<file path="src/rtl/itcm_boot_loader.sv">
// itcm_boot_loader: streams a length-prefixed byte image into the 64-bit ITCM and holds the core in reset until the load completes.
// Optional feature macro: ITCM_BOOT_CSUM_EN adds a trailing mod-256 checksum byte after the data.
module itcm_boot_loader #(
    parameter int ITCM_SIZE = 16384,
    parameter int ADDR_W    = 11
) (
    input  logic              clk,
    input  logic              cpurst_n,
    input  logic              rx_valid,
    input  logic [7:0]        rx_data,
    output logic              rx_ready,
    input  logic              reload,
    output logic              itcm_we,
    output logic [ADDR_W-1:0] itcm_addr,
    output logic [63:0]       itcm_wdata,
    output logic [7:0]        itcm_wmask,
    output logic              core_rst,
    output logic              done,
    output logic              err
);
`ifdef ITCM_BOOT_CSUM_EN
    typedef enum logic [2:0] {S_LEN, S_DATA, S_CSUM, S_DONE, S_ERR} state_t;
    logic [7:0]  sum;
`else
    typedef enum logic [2:0] {S_LEN, S_DATA, S_DONE, S_ERR} state_t;
`endif
    state_t      state;
    logic [1:0]  lcnt;
    logic [31:0] len;
    logic [31:0] cnt;
    logic [63:0] acc;
    logic [7:0]  mask;
    logic        hs;
    logic        last;
    logic [31:0] len_nxt;
    logic [31:0] cnt_nxt;
    logic [63:0] acc_nxt;
    logic [7:0]  mask_nxt;

    assign hs       = rx_valid & rx_ready;
    assign len_nxt  = {rx_data, len[31:8]};
    assign cnt_nxt  = cnt + 32'd1;
    assign last     = cnt_nxt == len;
    assign acc_nxt  = acc | (64'(rx_data) << {cnt[2:0], 3'b000});
    assign mask_nxt = mask | (8'd1 << cnt[2:0]);

    // Frame sequencer: length capture, word packing, optional checksum, terminal done/error states.
    always_ff @(posedge clk or negedge cpurst_n) begin
        if (!cpurst_n) begin
            state      <= S_LEN;
            lcnt       <= '0;
            len        <= '0;
            cnt        <= '0;
            acc        <= '0;
            mask       <= '0;
`ifdef ITCM_BOOT_CSUM_EN
            sum        <= '0;
`endif
            rx_ready   <= 1'b0;
            itcm_we    <= 1'b0;
            itcm_addr  <= '0;
            itcm_wdata <= '0;
            itcm_wmask <= '0;
            core_rst   <= 1'b1;
            done       <= 1'b0;
            err        <= 1'b0;
        end else if (reload) begin
            state      <= S_LEN;
            lcnt       <= '0;
            len        <= '0;
            cnt        <= '0;
            acc        <= '0;
            mask       <= '0;
`ifdef ITCM_BOOT_CSUM_EN
            sum        <= '0;
`endif
            rx_ready   <= 1'b1;
            itcm_we    <= 1'b0;
            core_rst   <= 1'b1;
            done       <= 1'b0;
            err        <= 1'b0;
        end else begin
            itcm_we <= 1'b0;
            case (state)
                S_LEN: begin
                    rx_ready <= 1'b1;
                    if (hs) begin
                        len  <= len_nxt;
                        lcnt <= lcnt + 2'd1;
                        if (lcnt == 2'd3) begin
                            if (len_nxt > 32'(ITCM_SIZE)) begin
                                state    <= S_ERR;
                                rx_ready <= 1'b0;
                            end else if (len_nxt == 32'd0) begin
`ifdef ITCM_BOOT_CSUM_EN
                                state    <= S_CSUM;
`else
                                state    <= S_DONE;
                                rx_ready <= 1'b0;
`endif
                            end else begin
                                state <= S_DATA;
                            end
                        end
                    end
                end
                S_DATA: begin
                    if (hs) begin
                        cnt <= cnt_nxt;
`ifdef ITCM_BOOT_CSUM_EN
                        sum <= sum + rx_data;
`endif
                        if (cnt[2:0] == 3'd7 || last) begin
                            itcm_we    <= 1'b1;
                            itcm_addr  <= cnt[ADDR_W+2:3];
                            itcm_wdata <= acc_nxt;
                            itcm_wmask <= mask_nxt;
                            acc        <= '0;
                            mask       <= '0;
                        end else begin
                            acc  <= acc_nxt;
                            mask <= mask_nxt;
                        end
                        if (last) begin
`ifdef ITCM_BOOT_CSUM_EN
                            state    <= S_CSUM;
`else
                            state    <= S_DONE;
                            rx_ready <= 1'b0;
`endif
                        end
                    end
                end
`ifdef ITCM_BOOT_CSUM_EN
                S_CSUM: begin
                    if (hs) begin
                        state    <= (rx_data == sum) ? S_DONE : S_ERR;
                        rx_ready <= 1'b0;
                    end
                end
`endif
                S_DONE: begin
                    done     <= 1'b1;
                    core_rst <= 1'b0;
                end
                S_ERR: begin
                    err <= 1'b1;
                end
                default: begin
                    state <= S_ERR;
                end
            endcase
        end
    end
endmodule
</file>
<file path="config.mk">
export PLATFORM = asap7
export DESIGN_NAME = itcm_boot_loader
export DESIGN_NICKNAME = d
export VERILOG_FILES = /design/src/rtl/itcm_boot_loader.sv
export SDC_FILE = /design/constraint.sdc
export NUM_CORES = 1
export LEC_CHECK = 0
export ABC_CLOCK_PERIOD_IN_PS = 700
export BUFFER_PORTS_ARGS = -buffer_cell BUFx2_ASAP7_75t_R
export CAP_MARGIN = 20
export CORE_MARGIN = 1
export CORE_UTILIZATION = 45
export CORNER = BC
export DETAILED_ROUTE_END_ITERATION = 16
export PLACE_DENSITY_LB_ADDON = 0.3
export SYNTH_ARGS = -nofsm -noshare
export SYNTH_HDL_FRONTEND = slang
export SYNTH_SLANG_ARGS = --single-unit
</file>
<file path="constraint.sdc">
# times in ps, capacitances in fF
create_clock -name clk -period 700 [get_ports clk]
set_input_delay 105 -clock clk [delete_from_list [all_inputs] [get_ports clk]]
set_output_delay 105 -clock clk [all_outputs]
set_load 2 [all_outputs]
</file>
==> results of run 1 <==
[sequential cells by signal, indices dropped and copies added, names as in the netlist, 2 cells and up]
name	flops
state	2
mask	8
itcm_wmask	8
lcnt	2
cnt	32
acc	64
len	32
itcm_wdata	64
itcm_addr	11
[per-layer routing]
| metal | routed length [um] | share of wire [%] | vias to the layer above | global-route usage (%) |
|---|---|---|---|---|
| M4 | 398 | 10 | 107 | 2.12 |
| M7 | 0 | 0 | - | 0 |
| M3 | 1870 | 49 | 817 | 19.0 |
| M5 | 101 | 2.7 | 0 | 1.72 |
| M6 | 0 | 0 | 0 | 0 |
| M1 | - | - | 4234 | - |
| M2 | 1440 | 38 | 6858 | 23.9 |
[kinds of logic (layout without fill, tap and decap cells)]
kind of cell           count (synthesis)  count (layout)
buffers and inverters                235             287
AND/OR/NAND/NOR                      370             370
AO/OA/AOI/OAI                        275             275
flip-flops                           228             228
XOR/XNOR                              37              37
other                                  1             228
[cell usage after synthesis, types with 15 or more instances]
library cell / number
NOR2x1: 16
DFFASRHQNx1: 228
AND3x1: 40
BUFx2: 69
AOI21x1: 155
INVx1: 135
XNOR2x2: 29
OA21x2: 24
NAND2x1: 67
OR2x2: 15
OR4x1: 21
OR3x1: 87
OAI22x1: 37
AO21x1: 22
AND4x1: 76
[layout make-up]
type	count	area [um^2]
multi-input combinational	682	74.2
inverter	135	5.90
clock buffer	38	6.36
tap	144	4.20
clock inverter	4	0.306
fill	1931	186
timing repair buffer	110	8.50
sequential	228	86.4
tie	228	9.97
[cell usage in the layout, fill, tap and decap left out, types with 2 or more instances in the layout]
cell type / n
XNOR2x2: 29
AO22x1: 4
AND2x2: 14
TIEHIx1: 228
AO32x1: 5
OR5x1: 7
DFFASRHQNx1: 228
OAI22x1: 37
XOR2x2: 6
AOI21x1: 155
OA211x2: 7
OR2x2: 15
AND3x1: 39
OR4x1: 21
OA21x2: 24
NOR2x2: 7
AO31x2: 2
BUFx3: 6
AO21x1: 21
AO221x1: 3
BUFx6f: 5
NAND3x1: 3
BUFx2: 101
INVx3: 3
NOR2x1: 16
BUFx8: 28
OAI21x1: 14
BUFx12: 4
BUFx4: 4
OR3x1: 87
NAND2x1: 66
AND5x1: 6
INVx1: 135
AND3x2: 2
AND4x1: 76
NOR3x1: 8
[final timing paths]
kind	startpoint	end	slack (ps)	cells past startpoint
max	cnt[1]$_DFFE_PN0P_	acc[3]$_DFFE_PN0P_	183	10
min	acc[7]$_DFFE_PN0P_	acc[7]$_DFFE_PN0P_	39	1
max reg2reg	cnt[1]$_DFFE_PN0P_	acc[3]$_DFFE_PN0P_	183	10
min reg2reg	acc[7]$_DFFE_PN0P_	acc[7]$_DFFE_PN0P_	39	1
max in group asynchronous	cpurst_n	len[11]$_DFFE_PN0P_	516	2
min in group asynchronous	cpurst_n	done$_DFFE_PN0P_	49	1
[power breakdown]
part / leakage [nW] / switching, mW / internal [mW] / total (mW)
combinational: 70.9 / 0.0667 / 0.0312 / 0.0979
sequential: 25.4 / 0.0131 / 0.341 / 0.354
clock: 5.75 / 0.175 / 0.237 / 0.412
[metrics by stage]
| step | utilization, % | hold slack (ps) | power (mW) |
|---|---|---|---|
| 2_1_floorplan | - | 37.4 | 0.441 |
| 3_3_place_gp | 49.5 | 38.4 | 0.459 |
| 3_5_place_dp | 49.5 | 38.9 | 0.459 |
| 4_1_cts | 51.2 | 39.0 | 0.867 |
| 5_1_grt | 51.2 | 39.7 | 0.890 |
| 6_report | 51.2 | 39.0 | 0.864 |
[critical path: cells and delay by family, from the launching register on]
family / cells / cell delay [ps]
and+or+nand+nor: 3 / 144
AOI/OAI and AO/OA: 5 / 168
buffers and inverters: 1 / 24
DFF: 1 / 69
xor gates and xnor gates: 1 / 27
==> metrics.cfg, run 1 <==
[finish]
instances_no_fill = 1569
antennaDiodeCount = 0
post-route-cell-area_um2 = 196
synthToLayoutAreaGrowth_pct = 11.8
drive_above_1_share_pct = 18.5
layout.nets = 1424

[clock_network]
cts_buffers = 27
tritoncts = built
cts_num_sinks = 228
cts_buffer_depth = 3
holdBufCountCts = 0
root_buffer = BUFx4
cts_resized = 0
cts_setup_buffers = 0
clk_pin_slew_ps = 13
cts_max_level = 1
clk_latency_ps = 75

[synthesis]
synth_compound_area_share_pct = 18.7
ys.flop_type = DFFASRHQNx1
ys_ff_latch = 228
yosys_warnings = 1
syn_inst = 1146
synth_top_area_share_pct = 49.3
ys_seq_area_share_pct = 49.3
synth_comb_area_leader = simple AND/OR/NAND/NOR gates
synth_cell_type_count = 40
synthSimpleGateAreaFrac_pct = 20.2
synth_area_leaders = DFFASRHQNx1 49%, AOI21x1 10%, AND4x1 4.4%
avgSynthCellArea_um2 = 0.153
synthArstFlopShare_pct = 100
synth-adder-area-share_pct = 0
yosysTopAreaCell = DFFASRHQNx1
syn_area_um2 = 175
synth_xor_area_share_pct = 3.40

[die]
die_h_um = 21.7
dieArea_um2 = 472
io_pins = 100
rows = 72
die_w_um = 21.7
core_um2 = 382
initial_core_util_pct = 45.8

[worst_setup_path]
cpMaxStageDelayCell = DFFASRHQNx1
critPathMaxStageDelay_ps = 69
worstSetupEndpointType = flip-flop
worst-path-max-fanout = 72
path_cells = OR5x1 > OR4x2 > XNOR2x2 > OA211x2 > OA211x2 > AND5x1 > AO31x2 > AO21x2 > BUFx6f > AOI21x1
critPathKind = flip-flop to flip-flop
startpoint_type = flip-flop
arrival_ps = 576
cpMostUsedCell = OA211x2
required_ps = 758

[pwr]
ir_drop_mv = 1.28
p_leak_nw = 102
powerDensity_nw_per_um2 = 4410

[route]
routedWlPerCell_um = 2.43
dr.pass1.iters = 4
drt-initial-drc-count = 309
wl_um = 3810
ant_nets = 0
drc = 0
vias = 12000
vias_per_cell = 7.66

[placement]
dpl.cell_count = 1527
io_buffers = 99
dp.final_hpwl_um = 2530
post-place-ws_ps = 206
finalWeightedCongestion = 0.577
placed_area_um2 = 189

[timing]
worstMarginPinSlew_ps = 226
hold_violations = 0
period_needed_ps = 517
rsz0062_at_grt = no
max_slew_margin_pct = 29.3
period_share_pct = 73.9
slew_viol_final = 0
fin_worst_skew_ps = 5.89
finalSetupViolations = 0
fmax_ghz = 1.93
finalWorstSetupSlack_ps = 183
setup_tns_ps = 0

[run_status]
outcome = finished clean

[global_routing]
track_usage_pct = 9.54
grt_max_degree = 116
grt_pass1_vias = 10700
globalRouteOverflowTotal = 0
grt_pass1_wl_um = 5950

[run]
cap_violations = 0

[hold_path]
min_path_type = flip-flop to flip-flop

(Power assumes the default switching activity.)
==> run 2, diff against run 1 <==
Settings changed: ABC_CLOCK_PERIOD_IN_PS 700 to 420.
Clock period 700 ps to 420 ps, I/O delays scaled along.
==> run 2 against run 1 <==
Clock power is 66% higher. Utilization up 0.55 points. Clock skew fell by 0.16 ps. Sequential power rose by 66%. Global-route usage increased by 0.096 points. Register-to-register slack worse by 170 ps. Total power is 67% higher.
==> metrics.cfg, run 2 (synthesis gave the netlist of run 1 again) <==
[clock_network]
cts_num_sinks = 228  ; unchanged
cts_setup_buffers = 0  ; unchanged
root_buffer = BUFx4  ; unchanged
clk_pin_slew_ps = 12  ; was 13 ps
cts_resized = 0  ; unchanged
clk_latency_ps = 73  ; was 75 ps
cts_buffers = 27  ; unchanged
cts_max_level = 1  ; unchanged
holdBufCountCts = 0  ; unchanged
tritoncts = built  ; unchanged
cts_buffer_depth = 3  ; unchanged

[placement]
io_buffers = 99  ; unchanged
dp.final_hpwl_um = 2640  ; was 2530 um
placed_area_um2 = 191  ; was 189 um^2
post-place-ws_ps = 28.8  ; was 206 ps
finalWeightedCongestion = 0.581  ; was 0.577

[worst_setup_path]
critPathKind = flip-flop to flip-flop  ; unchanged
rr_endpoint = itcm_wdata[4]$_DFFE_PN0P_  ; was acc[3]$_DFFE_PN0P_
required_ps = 484  ; was 758 ps
worst-r2r-setup-slack_ps = 15  ; was 183 ps
crit_start = cnt[4]$_DFFE_PN0P_  ; was cnt[1]$_DFFE_PN0P_
critPathBufInv = 2  ; was 1
crit_cells = 11  ; was 10
worst-path-max-fanout = 64  ; was 72
r2r_start = cnt[4]$_DFFE_PN0P_  ; was cnt[1]$_DFFE_PN0P_
critPathMaxStageDelay_ps = 53  ; was 69 ps
cp-endpoint = itcm_wdata[4]$_DFFE_PN0P_  ; was acc[3]$_DFFE_PN0P_
path_cells = OR5x1 > BUFx3 > OR5x1 > NOR3x1 > XNOR2x2 > AND3x1 > AND4x1 > AO31x2 > BUFx6f > AND4x1 > AOI21x1  ; was OR5x1 > OR4x2 > XNOR2x2 > OA211x2 > OA211x2 > AND5x1 > AO31x2 > AO21x2 > BUFx6f > AOI21x1
ff2ff_path_depth = 11  ; was 10
cp_top_family = simple AND/OR/NAND/NOR gates  ; was compound AO/OA/AOI/OAI gates
cpMaxStageDelayCell = OR5x1  ; was DFFASRHQNx1
startpoint_type = flip-flop  ; unchanged
worstSetupEndpointType = flip-flop  ; unchanged
arrival_ps = 469  ; was 576 ps

[pwr]
ir_drop_mv = 2.37  ; was 1.28 mV
internal_power_mw = 1.02  ; was 609 uW
p_leak_nw = 105  ; was 102 nW
clockPowerShare_pct = 47.4  ; was 47.7%
switching_power_uw = 423  ; was 255 uW
comb_power_share_pct = 11.7  ; was 11.3%
switching_share_pct = 29.4  ; was 29.5%
seqPwrFrac_pct = 40.9  ; was 41.0%
powerDensity_nw_per_um2 = 7270  ; was 4410 nW/um^2

[route]
ant_nets = 0  ; unchanged
dr.pass1.iters = 4  ; unchanged
drc = 0  ; unchanged
route.m4.wl_um = 387  ; was 398 um
wl_um = 3860  ; was 3810 um
route.layer.m2.wl_um = 1470  ; was 1440 um
routedWlPerCell_um = 2.42  ; was 2.43 um
vias = 12200  ; was 12000
vias_per_cell = 7.64  ; was 7.66
drt-initial-drc-count = 294  ; was 309
m3_length_um = 1910  ; was 1870 um
dr.max_layer_used = M6  ; was M5

[die]
io_pins = 100  ; unchanged
initial_core_util_pct = 45.8  ; unchanged
rows = 72  ; unchanged
die_h_um = 21.7  ; unchanged
dieArea_um2 = 472  ; unchanged
die_w_um = 21.7  ; unchanged
core_um2 = 382  ; unchanged

[timing]
setup_tns_ps = 0  ; unchanged
period_needed_ps = 405  ; was 517 ps
hold_violations = 0  ; unchanged
finalSetupViolations = 0  ; unchanged
slew_viol_final = 0  ; unchanged
period_share_pct = 96.3  ; was 73.9%
max_slew_margin_pct = 42.5  ; was 29.3%
rsz0062_at_grt = no  ; unchanged
finalWorstSetupSlack_ps = 15.5  ; was 183 ps
worstMarginPinSlew_ps = 184  ; was 226 ps
fin_worst_skew_ps = 5.73  ; was 5.89 ps
fmax_ghz = 2.47  ; was 1.93 GHz

[global_routing]
track_usage_pct = 9.64  ; was 9.54%
grt_pass1_vias = 10900  ; was 10700
globalRouteOverflowTotal = 0  ; unchanged
grt_max_degree = 80  ; was 116
grt_pass1_wl_um = 6000  ; was 5950 um

[run_status]
outcome = finished clean  ; unchanged

[finish]
synthToLayoutAreaGrowth_pct = 13.0  ; was 11.8%
post-route-cell-area_um2 = 198  ; was 196 um^2
drive_above_1_share_pct = 19.8  ; was 18.5%
final_cell_mix = 228 x DFFASRHQNx1, 228 x TIEHIx1, 155 x AOI21x1  ; unchanged
reg_top3 = acc: 64 flops, itcm_wdata: 64 flops  ; unchanged
antennaDiodeCount = 0  ; unchanged
layout.nets = 1445  ; was 1424

[run]
cap_violations = 0  ; unchanged

[hold_path]
min_path_type = input pin to async pin  ; was flip-flop to flip-flop

run 2: cell types whose count changed in the layout (fill, tap and decap cells not counted):
cell,before,now
BUFx2,101,107
BUFx12,4,3
INVx3,3,0
INVx4,1,2
BUFx3,6,24
BUFx6f,5,8
run 2: area by class of cell:
cell class,instances,area (um^2)
fill,1951,184
sequential,228,86.4
multi-input combinational,682,74.2
timing repair buffer,131,10.5
tie,228,9.97
clock buffer,43,6.56
inverter,135,5.90
tap,144,4.20
clock inverter,2,0.175
run 2: worst min path at each step:
stage / start / end / cells past startpoint
6_report: cpurst_n / cnt[18]$_DFFE_PN0P_ / 1
5_1_grt: cpurst_n / cnt[15]$_DFFE_PN0P_ / 1
4_1_cts: cpurst_n / done$_DFFE_PN0P_ / 1
3_5_place_dp: mask[6]$_DFFE_PN0P_ / mask[6]$_DFFE_PN0P_ / 1
3_3_place_gp: acc[36]$_DFFE_PN0P_ / acc[36]$_DFFE_PN0P_ / 1
2_1_floorplan: cpurst_n / core_rst$_DFFE_PN1P_ / 0
run 2: through the flow:
stage | power [mW] | hold WS, ps | utilization [%] | std cells
after global placement | 0.767 | 38.4 | 50.0 | 1548
final | 1.44 | 6.21 | 51.8 | 1593
after global routing | 1.48 | 4.14 | 51.8 | 1593
after floorplan | 0.735 | 37.2 | - | 1373
after CTS | 1.44 | 5.98 | 51.8 | 1593
after detailed placement | 0.768 | 38.8 | 50.0 | 1548
run 2: power by group through the flow:
stage | sequential, mW | clock, mW | combinational [mW]
6_report | 0.589 | 0.682 | 0.169
4_1_cts | 0.588 | 0.688 | 0.168
3_5_place_dp | 0.601 | 0 | 0.167
3_3_place_gp | 0.601 | 0 | 0.166
2_1_floorplan | 0.594 | 0 | 0.141
5_1_grt | 0.589 | 0.711 | 0.177
run 2: metal layers:
layer,track usage [%],up-vias
M1,-,4278
M2,24.7,6947
M3,19.4,850
M4,1.49,101
M5,1.58,2
M6,0,0
M7,0,-
==> run 3, diff against run 2 <==
Settings changed: RECOVER_POWER set to 50, SLEW_MARGIN set to 25.
==> run 3 against run 2 <==
Global-route usage is the same. Count of clock-buffer cells in the layout is the same. Die area is the same. Cell count is the same. Wire length grew 0.21%. Fmax shrank 0.63%.
==> metrics.cfg, run 3 (synthesis gave the netlist of run 1 again) <==
[global_routing]
track_usage_pct = 9.64  ; unchanged
globalRouteOverflowTotal = 0  ; unchanged
m2_usage_pct = 24.7  ; unchanged
grt_pass1_wl_um = 6000  ; unchanged
grt_max_degree = 80  ; unchanged
grt_use_m4_pct = 1.49  ; unchanged
grt.busiest_layer = M2  ; unchanged
m3_usage_pct = 19.4  ; unchanged
grt_pass1_vias = 10900  ; unchanged

[placement]
io_buffers = 99  ; unchanged
finalWeightedCongestion = 0.581  ; unchanged
dp.final_hpwl_um = 2640  ; unchanged

[worst_setup_path]
cp_top_family = simple AND/OR/NAND/NOR gates  ; unchanged
crit_start = cnt[4]$_DFFE_PN0P_  ; unchanged
path_cells = OR5x1 > BUFx3 > OR5x1 > NOR3x1 > XNOR2x2 > AND3x1 > AND4x1 > AO31x2 > BUFx6f > AND4x1 > AOI21x1  ; unchanged
arrival_ps = 471  ; was 469 ps
critPathKind = flip-flop to flip-flop  ; unchanged
crit_cells = 11  ; unchanged
ff2ff_path_depth = 11  ; unchanged
r2r_start = cnt[4]$_DFFE_PN0P_  ; unchanged
required_ps = 484  ; about the same
worst-path-max-fanout = 64  ; unchanged
critPathMaxStageDelay_ps = 53  ; about the same
startpoint_type = flip-flop  ; unchanged
worstSetupEndpointType = flip-flop  ; unchanged
critPathBufInv = 2  ; unchanged
cpMaxStageDelayCell = OR5x1  ; unchanged

[pwr]
switching_share_pct = 29.4  ; about the same
seqPwrFrac_pct = 40.9  ; about the same
switching_power_uw = 423  ; about the same
power_mw = 1.44  ; about the same
powerDensity_nw_per_um2 = 7290  ; was 7270 nW/um^2
p_leak_nw = 105  ; about the same
ir_drop_mv = 2.38  ; was 2.37 mV
clockPowerShare_pct = 47.4  ; about the same
internal_power_mw = 1.02  ; about the same
comb_power_share_pct = 11.6  ; was 11.7%

[finish]
final_cell_mix = 228 x DFFASRHQNx1, 228 x TIEHIx1, 155 x AOI21x1  ; unchanged
layout.nets = 1445  ; unchanged
reg_top3 = acc: 64 flops, itcm_wdata: 64 flops  ; unchanged
antennaDiodeCount = 0  ; unchanged
drive_above_1_share_pct = 19.8  ; unchanged
synthToLayoutAreaGrowth_pct = 12.9  ; was 13.0%

[timing]
rsz0062_at_grt = no  ; unchanged
period_needed_ps = 407  ; was 405 ps
hold_violations = 0  ; unchanged
period_share_pct = 96.9  ; was 96.3%
worstMarginPinSlew_ps = 292  ; was 184 ps
setup_tns_ps = 0  ; unchanged
fin_worst_skew_ps = 5.55  ; was 5.73 ps
fmax_ghz = 2.46  ; was 2.47 GHz
slew_viol_final = 0  ; unchanged
finalSetupViolations = 0  ; unchanged
max_slew_margin_pct = 8.83  ; was 42.5%
whs_ps = 17.5  ; was 6.21 ps

[die]
rows = 72  ; unchanged
die_h_um = 21.7  ; unchanged
die_w_um = 21.7  ; unchanged
io_pins = 100  ; unchanged
dieArea_um2 = 472  ; unchanged
core_um2 = 382  ; unchanged
initial_core_util_pct = 45.8  ; unchanged

[clock_network]
cts_buffers = 27  ; unchanged
root_buffer = BUFx4  ; unchanged
cts_setup_buffers = 0  ; unchanged
clk_pin_slew_ps = 12  ; about the same
cts_resized = 0  ; unchanged
cts_num_sinks = 228  ; unchanged
cts_buffer_depth = 3  ; unchanged
clk_latency_ps = 73  ; about the same
tritoncts = built  ; unchanged
cts_max_level = 1  ; unchanged
holdBufCountCts = 0  ; unchanged

[route]
routedWlPerCell_um = 2.43  ; was 2.42 um
vias_per_cell = 7.64  ; about the same
vias = 12200  ; about the same
ant_nets = 0  ; unchanged
dr.pass1.iters = 4  ; unchanged
drc = 0  ; unchanged
wl_um = 3870  ; was 3860 um
drt-initial-drc-count = 320  ; was 294

[hold_path]
hold_path_depth = 2
min_path_type = input pin to flip-flop  ; was input pin to async pin
hp-start = reload

[run]
cap_violations = 0  ; unchanged

[run_status]
outcome = finished clean  ; unchanged

-- run 3: worst reg2reg max path: stages (launching register included) --
cell and delay [ps]:
DFFASRHQNx1 43, OR5x1 53, BUFx3 26, OR5x1 53
NOR3x1 31, XNOR2x2 27, AND3x1 17, AND4x1 27
AO31x2 28, BUFx6f 30, AND4x1 56, AOI21x1 8
-- run 3: path summary, 6_finish.rpt --
check,endpoint,slack (ps)
worst max-delay path,itcm_wdata[6]$_DFFE_PN0P_,13
worst min-delay path,state[0]$_DFFE_PN0P_,18
worst max register to register,itcm_wdata[6]$_DFFE_PN0P_,13
worst min register to register,acc[5]$_DFFE_PN0P_,39
max in group asynchronous,itcm_wmask[6]$_DFFE_PN0P_,196
min in group asynchronous,done$_DFFE_PN0P_,22
-- run 3: layout make-up --
cell class	count	area [um^2]
Tap cell	144	4.20
Fill cell	1955	184
Clock buffer	43	6.56
Tie cell	228	9.97
Timing Repair Buffer	131	10.3
Clock inverter	2	0.175
Multi-Input combinational cell	682	74.2
Sequential cell	228	86.4
Inverter	135	5.90
-- run 3: through the flow --
stage | worst slack (ps) | cells | instance area [um^2] | util (%)
3_5_place_dp | 28.8 | 1548 | 191 | 50.0
3_3_place_gp | 33.5 | 1548 | 191 | 50.0
5_1_grt | 9.10 | 1593 | 198 | 51.7
4_1_cts | 23.9 | 1593 | 198 | 51.8
6_report | 12.9 | 1593 | 198 | 51.7
2_1_floorplan | 56.2 | 1373 | 185 | -
-- run 3: power groups by stage --
stage          clock network [mW]  registers, mW  logic [mW]
2_1_floorplan                   0          0.594       0.141
3_3_place_gp                    0          0.601       0.166
3_5_place_dp                    0          0.601       0.167
4_1_cts                     0.688          0.588       0.168
5_1_grt                     0.711          0.590       0.176
6_report                    0.683          0.589       0.168
-- run 3: per-layer routing --
layer	wire, um	vias to the layer above
M1	-	4278
M2	1480	6968
M3	1910	836
M4	385	94
M5	85	0
M6	0	0
M7	0	-
